`src/rtl/config_ring_counter.sv`:
```
// Configurable ring / Johnson counter with direction control, parallel load
// and optional recovery from illegal states.
module config_ring_counter #(
  parameter int WIDTH        = 4,
  parameter bit SELF_CORRECT = 1'b1
) (
  input  logic             clk,
  input  logic             reset,
  input  logic             en,
  input  logic             mode,
  input  logic             dir,
  input  logic             load,
  input  logic [WIDTH-1:0] load_val,
  output logic [WIDTH-1:0] q,
  output logic             legal,
  output logic             wrap,
  output logic             err
);

  localparam logic [WIDTH-1:0] ONE = {{(WIDTH-1){1'b0}}, 1'b1};

  logic [WIDTH-1:0] q_inc;
  logic [WIDTH-1:0] q_inv_inc;
  logic [WIDTH-1:0] step_val;
  logic [WIDTH-1:0] q_next;
  logic             ring_ok;
  logic             johnson_ok;
  logic             wrap_next;
  logic             err_next;

  // Legality of the current state under the currently selected mode.
  // A value of the form 0..01..1 has no bit in common with itself + 1;
  // the 1..10..0 form is the same test applied to the inverted value.
  always_comb begin
    q_inc      = q + ONE;
    q_inv_inc  = ~q + ONE;
    ring_ok    = (q != '0) && ((q & (q - ONE)) == '0);
    johnson_ok = ((q & q_inc) == '0) || ((~q & q_inv_inc) == '0);
    legal      = mode ? johnson_ok : ring_ok;
  end

  // One sequence step for the selected mode and direction.
  always_comb begin
    step_val = q;
    case ({mode, dir})
      2'b00:   step_val = {q[WIDTH-2:0], q[WIDTH-1]};
      2'b01:   step_val = {q[0], q[WIDTH-1:1]};
      2'b10:   step_val = {q[WIDTH-2:0], ~q[WIDTH-1]};
      2'b11:   step_val = {~q[0], q[WIDTH-1:1]};
      default: step_val = q;
    endcase
  end

  // Next-state selection: load wins over step, step over hold.
  always_comb begin
    q_next    = q;
    wrap_next = 1'b0;
    err_next  = 1'b0;
    if (load) begin
      q_next = load_val;
    end else if (en) begin
      if (SELF_CORRECT && !legal) begin
        q_next   = ONE;
        err_next = 1'b1;
      end else begin
        q_next    = step_val;
        wrap_next = (step_val == ONE);
      end
    end
  end

  // State and pulse registers; reset parks the counter on bit 0.
  always_ff @(posedge clk or posedge reset) begin
    if (reset) begin
      q    <= ONE;
      wrap <= 1'b0;
      err  <= 1'b0;
    end else begin
      q    <= q_next;
      wrap <= wrap_next;
      err  <= err_next;
    end
  end

endmodule

```
`config.mk`:
```
export PLATFORM = asap7
export DESIGN_NAME = config_ring_counter
export DESIGN_NICKNAME = d
export VERILOG_FILES = /design/src/rtl/config_ring_counter.sv
export SDC_FILE = /design/constraint.sdc
export NUM_CORES = 1
export LEC_CHECK = 0
export ABC_AREA = 1
export BUFFER_PORTS_ARGS = -buffer_cell BUFx2_ASAP7_75t_R
export CAP_MARGIN = 20
export CORE_AREA = 1 1 5.2 9.5
export CORNER = TC
export DETAILED_ROUTE_END_ITERATION = 8
export DIE_AREA = 0 0 6.2 10.5
export HOLD_SLACK_MARGIN = 2.0
export PLACE_DENSITY_LB_ADDON = 0.15
export SETUP_SLACK_MARGIN = 15.0
export SYNTH_ARGS = -nofsm -noshare
export SYNTH_HDL_FRONTEND = slang
export SYNTH_SLANG_ARGS = --single-unit
```
`constraint.sdc`:
```
# times in ps, capacitances in fF
create_clock -name clk -period 256 [get_ports clk]
set_input_delay 12.8 -clock clk [delete_from_list [all_inputs] [get_ports clk]]
set_output_delay 12.8 -clock clk [all_outputs]
set_load 2 [all_outputs]
```
==> results.py, run 1 <==
metrics = {
    "worst_setup_path": {
        "r2r-end": "q[2]",
        "cp.arrival_ps": 224,
        "worst_setup_path_start_kind": "flop",
        "r2r_slack_ps": 28,
        "crit_path_max_fanout": 6,
        "worstSetupEndpointType": "primary output",
        "required_ps": 243,
        "ff2ff_path_depth": 9,
        "criticalPathCategory": "reg2out",
        "timing.rr.start": "q[3]",
        "startpoint": "q[3]",
    },
    "floorplan": {
        "start_util": 0.2878,
        "fp.coreArea_um2": 34.80,
        "fp.dieH_um": 10.50,
        "die_area_um2": 65.10,
        "pin_count": 17,
        "floorplan.rows": 31,
        "chipWidth_um": 6.200,
    },
    "routing": {
        "drc": 0,
        "drtPass1Iterations": 2,
        "ant_nets": 0,
        "drt_wl_total_um": 182,
        "vias": 711,
        "wl_per_cell_um": 1.017,
        "dr.first_iter.drc_count": 7,
        "vias_per_cell": 3.972,
    },
    "sta": {
        "setup_tns_ps": 0,
        "tightest_slew_ps": 52.66,
        "fin_worst_skew_ps": 1.791,
        "fmax_mhz": 4221,
        "setup_viol": 0,
        "slew_violations": 0,
        "fin_crit_sh": 0.9255,
        "min_period_ps": 236.9,
        "finalHoldViolCount": 0,
        "rsz0062_at_grt": "true",
        "maxSlewHeadroom": 0.8354,
    },
    "final_layout": {
        "final_cell_area_um2": 14.26,
        "area_growth_pct": 42.36,
        "n_antenna_cell": 0,
        "nFillCells": 211,
        "final_nets": 129,
        "drive_gt1_frac": 0.4274,
    },
    "synthesis": {
        "syn_inst": 81,
        "synth_top_area_frac": 0.2271,
        "async_flop_share": 1.000,
        "synth_top_area_cell": "DFFASRHQNx1",
        "synthDistinctLibCells": 24,
        "synth_seq_cells": 6,
        "postSynthAreaPerCell_um2": 0.1237,
        "ys.flop_type": "DFFASRHQNx1",
        "yosysMostFrequentCell": "INVx1",
        "yosys-top-cells-count": "12 x INVx1, 9 x NOR2x1, 9 x OAI21x1, 7 x NAND2x1",
        "ys_warn_count": 1,
        "yosysSeqAreaShare": 0.2271,
        "synthTopCellsByArea": "DFFASRHQNx1 23%, OAI21x1 10%, NOR2x1 7.9%",
        "syn_area_um2": 10.02,
    },
    "clock_tree": {
        "cts.htree.levels": 1,
        "root_buffer": "BUFx2",
        "cts_buffers": 3,
        "cts.path.max_buffers": 2,
        "clk_latency_ps": 35,
        "cts.sinks": 6,
        "tritoncts": "built",
        "clkTransAtPathRegs_ps": 12,
    },
    "placement": {
        "place_congestion": 0.4844,
        "hpwl_um": 156.5,
        "port_buffers": 16,
        "placed_area_um2": 12.57,
    },
    "global_routing": {
        "grt_pass1_vias": 712,
        "grt_pass1_wl_um": 312,
        "gr-usage-m4": 0.02208,
        "use_m2": 0.06942,
        "m3_usage": 0.08708,
        "gr-usage-all-layers": 0.03883,
        "grt_overflow": 0,
        "grt_start_max_net_pins": 9,
        "top_usage_layer": "M3",
    },
    "power_and_ir_drop": {
        "p_leak_uw": 0.009715,
        "ir_drop_mv": 2.001,
        "powerDensity_nw_per_um2": 8877,
    },
    "worst_hold_path": {
        "hold_class": "in2async",
    },
    "run": {
        "maxCapViolCount": 0,
    },
    "run_status": {
        "outcome": "complete, no violations",
    },
}
[state kept, by name, indices dropped and copies added (netlist names)]
register and count:
wrap 1, q 4, err 1
[critical path: stages, from the launching register on]
cell and delay (ps):
DFFASRHQNx1 59, BUFx6f 26, XOR2x1 27, OAI21x1 22, INVx3 13, NOR2x2 13, INVx2 9, BUFx6f 17
[stage by stage]
stage	setup slack, ps	total power (uW)	util	hold WS (ps)	instances
floorplan	60.04	86.37	-	4.955	86
global placement	36.87	91.85	0.3611	24.82	162
detailed placement	35.34	91.49	0.3611	24.81	162
CTS	15.43	123.0	0.4001	2.982	176
global route	9.593	132.7	0.4097	2.722	179
finish	19.07	126.6	0.4097	3.197	179
[area by class of cell]
type	count	area, um2	share of cell area
flip-flops and latches	6	2.274	0.1595
inverters	18	1.006	0.07055
well taps	62	1.808	0.1268
tie cells	6	0.2624	0.01840
repair buffers	34	2.989	0.2096
multi-input cells	50	5.701	0.3998
clock buffers	3	0.2187	0.01534
[cell families (layout without fill, tap and decap cells)]
family	after synthesis	after routing	share of synthesized area
xor+xnor	4	4	0.06841
other cells	1	6	0.004367
simple gates	24	24	0.2460
compound gates	22	22	0.2547
flops	6	6	0.2271
buf+inv	24	55	0.1994
[cell usage in the layout, fill, tap and decap left out]
| cell type | instances |
|---|---|
| INVx1 | 12 |
| AO21x1 | 3 |
| INVx3 | 3 |
| XNOR2x1 | 1 |
| XOR2x2 | 1 |
| DFFASRHQNx1 | 6 |
| BUFx3 | 10 |
| NAND2x2 | 3 |
| BUFx2 | 22 |
| BUFx6f | 5 |
| AOI21x1 | 6 |
| NOR3x1 | 1 |
| NAND2x1 | 7 |
| AND3x1 | 2 |
| INVx2 | 1 |
| OA21x2 | 1 |
| OAI21x1 | 9 |
| AOI22x1 | 3 |
| NOR2x2 | 1 |
| NOR2x1 | 9 |
| TIEHIx1 | 6 |
| AND2x4 | 1 |
| XOR2x1 | 2 |
| INVx5 | 2 |
[power by group]
| group | internal, uW | switching (uW) | leakage [uW] |
|---|---|---|---|
| clock | 11.8 | 8.91 | 0.000205 |
| sequential | 23.8 | 1.24 | 0.000985 |
| combinational | 37.5 | 43.3 | 0.00853 |
| total | 73.1 | 53.4 | 0.00972 |
[worst max path at each step]
stage / to / cells after the start
floorplan: q[1] / 7
global placement: legal / 7
detailed placement: legal / 7
CTS: legal / 7
global route: legal / 7
finish: legal / 7
[routing by layer]
metal | part of all wire | wire length [um]
M7 | 0 | 0
M2 | 0.32 | 58
M3 | 0.57 | 103
M4 | 0.088 | 16
M6 | 0 | 0
M5 | 0.016 | 3
[repair_timing]
action / 4_1_cts / 5_1_grt
endpoints found under the hold margin: 9 / 0
hold buffers: 4 / 0
setup endpoints to repair: 1 / 1
pin swaps: 2 / 2
setup buffers: 7 / 3
gates resized for setup: 9 / 2
Power figures use the tool's default switching activity.
==> inputs of run 2 (changes only) <==
--- a/config.mk
+++ b/config.mk
@@ -8,10 +8,10 @@
 export ABC_AREA = 1
 export BUFFER_PORTS_ARGS = -buffer_cell BUFx2_ASAP7_75t_R
 export CAP_MARGIN = 20
-export CORE_AREA = 1 1 5.2 9.5
+export CORE_AREA = 1 1 6.4 6.6
 export CORNER = TC
 export DETAILED_ROUTE_END_ITERATION = 8
-export DIE_AREA = 0 0 6.2 10.5
+export DIE_AREA = 0 0 7.4 7.6
 export HOLD_SLACK_MARGIN = 2.0
 export PLACE_DENSITY_LB_ADDON = 0.15
 export SETUP_SLACK_MARGIN = 15.0
==> run 2 against run 1 <==
Effect of this change:
- global-route usage rose by 0.53 points
- sequential share of layout area rose by 0.86 points
- clock power barely moved
- power fell by 0.56%
- clock skew is 0.35 ps lower
- maximum frequency up 0.30%
- flip-flop and latch count unchanged
- final cell count decreased by 13%
- critical path depth stayed put
- largest cell class unchanged
==> results.py, run 2 (synthesized netlist as in run 1, its figures left out) <==
metrics = {
    "run_status": {
        "outcome": "complete, no violations",
    },
    "worst_setup_path": {
        "crit_path_max_fanout": 7,
        "crit_buf_inv": 4,
        "worstSetupEndpointType": "primary output",
        "worst_setup_path_start_kind": "flop",
        "path_cells": "BUFx6f -> XOR2x1 -> OAI21x1 -> INVx3 -> NOR2x2 -> INVx2 -> BUFx6f",
        "r2r_slack_ps": 26,
        "timing.rr.start": "q[3]",
        "cp_top_family": "buffers and inverters",
        "r2r-end": "q[2]",
        "cp.arrival_ps": 223,
        "path_common_cell": "BUFx6f",
        "cpMaxStageDelayCell": "DFFASRHQNx1",
        "required_ps": 243,
        "criticalPathCategory": "reg2out",
        "cp.depth": 7,
        "max_stage_delay_ps": 59,
        "ff2ff_path_depth": 9,
    },
    "worst_hold_path": {
        "hold_class": "in2async",
    },
    "final_layout": {
        "regMostFlops": "q",
        "final_nets": 128,
        "largest_reg_flops": 4,
        "drive_gt1_frac": 0.4224,
        "nFillCells": 159,
        "layout_common_cells": "22 x BUFx2, 12 x INVx1, 9 x NOR2x1, 9 x OAI21x1, 9 x BUFx3",
        "n_antenna_cell": 0,
        "top_regs": "q x4, err x1, wrap x1",
        "stdcell_count": 156,
        "final_common_cell": "BUFx2",
        "area_growth_pct": 35.09,
    },
    "global_routing": {
        "grt_pass1_vias": 734,
        "gr-usage-all-layers": 0.04409,
        "grt_overflow": 0,
        "grt_pass1_wl_um": 307,
        "grt_start_max_net_pins": 9,
    },
    "clock_tree": {
        "cts.sinks": 6,
        "root_buffer": "BUFx2",
        "tritoncts": "built",
        "clk_latency_ps": 35,
        "cts.path.max_buffers": 2,
        "cts_buffers": 3,
        "cts.htree.levels": 1,
        "clkTransAtPathRegs_ps": 12,
    },
    "routing": {
        "drtPass1Iterations": 2,
        "vias": 712,
        "vias_per_cell": 4.564,
        "drc": 0,
        "drt_wl_total_um": 169,
        "dr.first_iter.drc_count": 2,
        "ant_nets": 0,
        "wl_per_cell_um": 1.083,
    },
    "sta": {
        "setup_tns_ps": 0,
        "min_period_ps": 236.2,
        "fin_crit_sh": 0.9227,
        "rsz0062_at_grt": "true",
        "fmax_mhz": 4233,
        "setup_slack_ps": 19.78,
        "tightest_slew_ps": 51.95,
        "fin_worst_hold_slack_ps": 4.798,
        "fin_worst_skew_ps": 1.442,
        "maxSlewHeadroom": 0.8377,
        "finalHoldViolCount": 0,
        "slew_violations": 0,
        "setup_viol": 0,
    },
    "power_and_ir_drop": {
        "powerDensity_nw_per_um2": 9303,
        "ir_drop_mv": 3.555,
        "p_leak_uw": 0.009620,
    },
    "floorplan": {
        "die_area_um2": 56.24,
        "fp.dieH_um": 7.600,
        "chipWidth_um": 7.400,
        "floorplan.rows": 20,
        "fp.coreArea_um2": 28.87,
        "start_util": 0.3470,
        "pin_count": 17,
    },
    "run": {
        "maxCapViolCount": 0,
    },
    "placement": {
        "port_buffers": 16,
        "place_congestion": 0.4722,
        "hpwl_um": 145.9,
        "dp.cells": 140,
        "post-place-ws_ps": 37.08,
    },
}
## run 2: cell types whose count changed in the layout (fill, tap and decap cells not counted), sizes merged
cell  before  now
BUF       37   36
## run 2: final cells by class
class                   count  area, um2  share of cell area
clock buffers               3     0.2187             0.01616
inverters                  18      1.006             0.07435
multi-input cells          50      5.701              0.4213
flip-flops and latches      6      2.274              0.1681
well taps                  40      1.166             0.08621
tie cells                   6     0.2624             0.01940
repair buffers             33      2.901              0.2144
## run 2: timing repair
| action | 4_1_cts | 5_1_grt |
|---|---|---|
| gates resized for setup | 8 | 2 |
| hold buffers | 4 | 0 |
| endpoints found under the hold margin | 9 | 0 |
| gates cloned | 0 | 0 |
| setup endpoints to repair | 1 | 1 |
| setup buffers | 5 | 4 |
| pin swaps | 2 | 3 |
## run 2: report_power, final
group	total, uW	switching, uW	internal, uW
Sequential	25.1	1.35	23.8
Clock	21.0	9.14	11.9
Combinational	79.8	42.6	37.1
Total	126	53.1	72.7
## run 2: worst max-delay path by stage
stage          start     to  slack [ps]
4_1_cts         q[1]  legal          16
6_report        q[0]  legal          20
2_1_floorplan   q[1]   q[1]          60
5_1_grt         q[1]  legal          11
3_5_place_dp    q[3]   q[2]          37
3_3_place_gp    q[3]   q[2]          36
## run 2: metal layers
| metal | GRT usage | wire length (um) | up-vias |
|---|---|---|---|
| M2 | 0.08351 | 59 | 373 |
| M3 | 0.09302 | 90 | 24 |
| M7 | 0 | 0 | - |
| M4 | 0.01556 | 10 | 11 |
| M6 | 0 | 0 | 0 |
| M1 | - | - | 304 |
| M5 | 0.02242 | 9 | 0 |
## run 2: tightest hold or removal path: cells and delay by family
| kind | cells | cell delay [ps] |
|---|---|---|
| buffers and inverters | 3 | 56 |
## run 2: stage by stage
| stage | instance area (um2) | utilization | power, uW |
|---|---|---|---|
| after floorplan | 10.24 | - | 86.37 |
| after CTS | 13.11 | 0.4540 | 121.1 |
| after detailed placement | 11.93 | 0.4131 | 90.93 |
| after global routing | 13.53 | 0.4687 | 131.9 |
| after global placement | 11.93 | 0.4131 | 90.99 |
| final | 13.53 | 0.4687 | 125.9 |
==> inputs of run 3 (changes only) <==
--- a/config.mk
+++ b/config.mk
@@ -8,10 +8,11 @@
 export ABC_AREA = 1
 export BUFFER_PORTS_ARGS = -buffer_cell BUFx2_ASAP7_75t_R
 export CAP_MARGIN = 20
-export CORE_AREA = 1 1 6.4 6.6
+export CORE_AREA = 2.5 2.5 7 7.2
 export CORNER = TC
 export DETAILED_ROUTE_END_ITERATION = 8
-export DIE_AREA = 0 0 7.4 7.6
+export DIE_AREA = 0 0 9.5 9.7
+export GPL_TIMING_DRIVEN = 0
 export HOLD_SLACK_MARGIN = 2.0
 export PLACE_DENSITY_LB_ADDON = 0.15
 export SETUP_SLACK_MARGIN = 15.0
==> run 3 against run 2 <==
Effect of this change:
- worst hold slack lost 1.3 ps
- flip-flop and latch count is the same
- sequential power is essentially flat
- largest power group unchanged
- final cell count shrank 7.7%
- critical endpoint unchanged
==> results.py, run 3 (synthesized netlist as in run 1, its figures left out) <==
metrics = {
    "sta": {
        "min_period_ps": 242.0,
        "fmax_mhz": 4132,
        "maxSlewHeadroom": 0.8434,
        "rsz0062_at_grt": "true",
        "setup_viol": 0,
        "slew_violations": 0,
        "setup_slack_ps": 14.00,
        "fin_crit_sh": 0.9453,
        "fin_worst_skew_ps": 1.602,
        "finalHoldViolCount": 0,
        "tightest_slew_ps": 50.11,
        "setup_tns_ps": 0,
    },
    "clock_tree": {
        "cts.path.max_buffers": 2,
        "clk_latency_ps": 35,
        "cts.sinks": 6,
        "tritoncts": "built",
        "clkTransAtPathRegs_ps": 12,
        "cts_buffers": 3,
        "cts.htree.levels": 1,
        "root_buffer": "BUFx2",
    },
    "floorplan": {
        "pin_count": 17,
        "chipWidth_um": 9.500,
        "fp.coreArea_um2": 19.13,
        "die_area_um2": 92.15,
        "start_util": 0.5236,
        "fp.dieH_um": 9.700,
        "floorplan.rows": 16,
    },
    "worst_setup_path": {
        "worst_setup_path_start_kind": "flop",
        "path_cells": "BUFx12 -> AND2x4 -> OAI21x1 -> AOI21x1 -> NOR2x2 -> INVx2 -> BUFx6f",
        "required_ps": 243,
        "max_stage_delay_ps": 59,
        "criticalPathCategory": "reg2out",
        "r2r-end": "q[2]",
        "cpMaxStageDelayCell": "DFFASRHQNx1",
        "crit_path_max_fanout": 7,
        "worstSetupEndpointType": "primary output",
        "timing.rr.start": "q[0]",
        "cp.arrival_ps": 229,
        "ff2ff_path_depth": 8,
        "cp_top_family": "flip-flops",
        "crit_buf_inv": 3,
        "r2r_slack_ps": 22,
    },
    "power_and_ir_drop": {
        "p_comb_frac": 0.636,
        "ir_drop_mv": 3.866,
        "intPower_uw": 72.70,
        "p_leak_uw": 0.009571,
        "clkPwrFrac": 0.164,
        "swShare": 0.4193,
        "p_switching_uw": 52.50,
        "power.total_uw": 125.2,
        "seq_power_share": 0.200,
        "powerDensity_nw_per_um2": 9521,
    },
    "global_routing": {
        "grt_overflow": 0,
        "gr-usage-all-layers": 0.02730,
        "grt_pass1_vias": 718,
        "grt_pass1_wl_um": 323,
        "grt_start_max_net_pins": 8,
    },
    "routing": {
        "drtPass1Iterations": 2,
        "dr.first_iter.drc_count": 1,
        "ant_nets": 0,
        "drt_wl_total_um": 190,
        "drc": 0,
        "wl_per_cell_um": 1.319,
        "vias_per_cell": 4.882,
        "vias": 703,
    },
    "placement": {
        "hpwl_um": 160.5,
        "post-place-ws_ps": 33.93,
        "place_congestion": 0.4920,
        "port_buffers": 14,
    },
    "final_layout": {
        "layout_common_cells": "20 x BUFx2, 12 x INVx1, 9 x NOR2x1, 9 x OAI21x1",
        "regMostFlops": "q",
        "area_growth_pct": 31.30,
        "final_nets": 124,
        "n_antenna_cell": 0,
        "utilization": 0.6875,
        "top_regs": "q x4, err x1, wrap x1",
        "largest_reg_flops": 4,
        "drive_gt1_frac": 0.4018,
        "final_common_cell": "BUFx2",
    },
    "run": {
        "maxCapViolCount": 0,
    },
    "worst_hold_path": {
        "hold_class": "in2async",
    },
    "run_status": {
        "outcome": "complete, no violations",
    },
}
[run 3: changes by cell type in the layout (fill, tap and decap cells not counted), sizes merged]
cell,delta
BUF,-4
[run 3: worst max-delay path by stage]
| stage | startpoint | to | depth (start not counted) |
|---|---|---|---|
| 6_report | q[1] | legal | 7 |
| 5_1_grt | q[1] | legal | 7 |
| 4_1_cts | q[1] | legal | 7 |
| 3_5_place_dp | q[1] | legal | 7 |
| 3_3_place_gp | q[1] | legal | 7 |
| 2_1_floorplan | q[1] | q[1] | 7 |
[run 3: power by group through the flow]
stage	clock, uW	combinational, uW	sequential [uW]
after floorplan	0	60.5	25.9
after global placement	0	71.0	26.0
after detailed placement	0	71.3	26.1
after CTS	20.6	78.4	25.1
after global routing	21.8	83.4	25.2
final	20.5	79.6	25.1
[run 3: per-stage QoR]
| step | hold WS [ps] | instances | area [um2] |
|---|---|---|---|
| floorplan | 4.955 | 86 | 10.24 |
| global placement | 23.38 | 132 | 12.19 |
| detailed placement | 23.76 | 132 | 12.19 |
| CTS | 3.820 | 143 | 13.06 |
| global route | 3.313 | 144 | 13.15 |
| finish | 3.547 | 144 | 13.15 |
[run 3: timing repair]
| action | CTS | global route |
|---|---|---|
| hold buffers | 4 | 0 |
| endpoints found under the setup margin | 1 | 1 |
| hold endpoints to repair | 9 | 0 |
| gates resized for setup | 4 | 0 |
| setup buffers | 4 | 1 |
| pin swaps | 2 | 1 |
[run 3: worst min-delay path: cells and delay by family]
kind,cells,cell delay (ps)
buffers and inverters,3,54
[run 3: layout make-up]
cell class / instances / area, um2
buffer: 6 / 0.9331
clock buffer: 3 / 0.2187
timing repair buffer: 23 / 1.823
tap: 32 / 0.9331
inverter: 18 / 1.006
tie: 6 / 0.2624
multi-input combinational: 50 / 5.701
sequential: 6 / 2.274
fill: 113 / 5.978
[run 3: per-layer routing]
layer,GRT usage,wire length (um),up-vias
M1,-,-,296
M2,0.04612,61,363
M3,0.05079,87,35
M4,0.02312,32,9
M5,0.01504,8,0
M6,0,0,0
M7,0,0,-
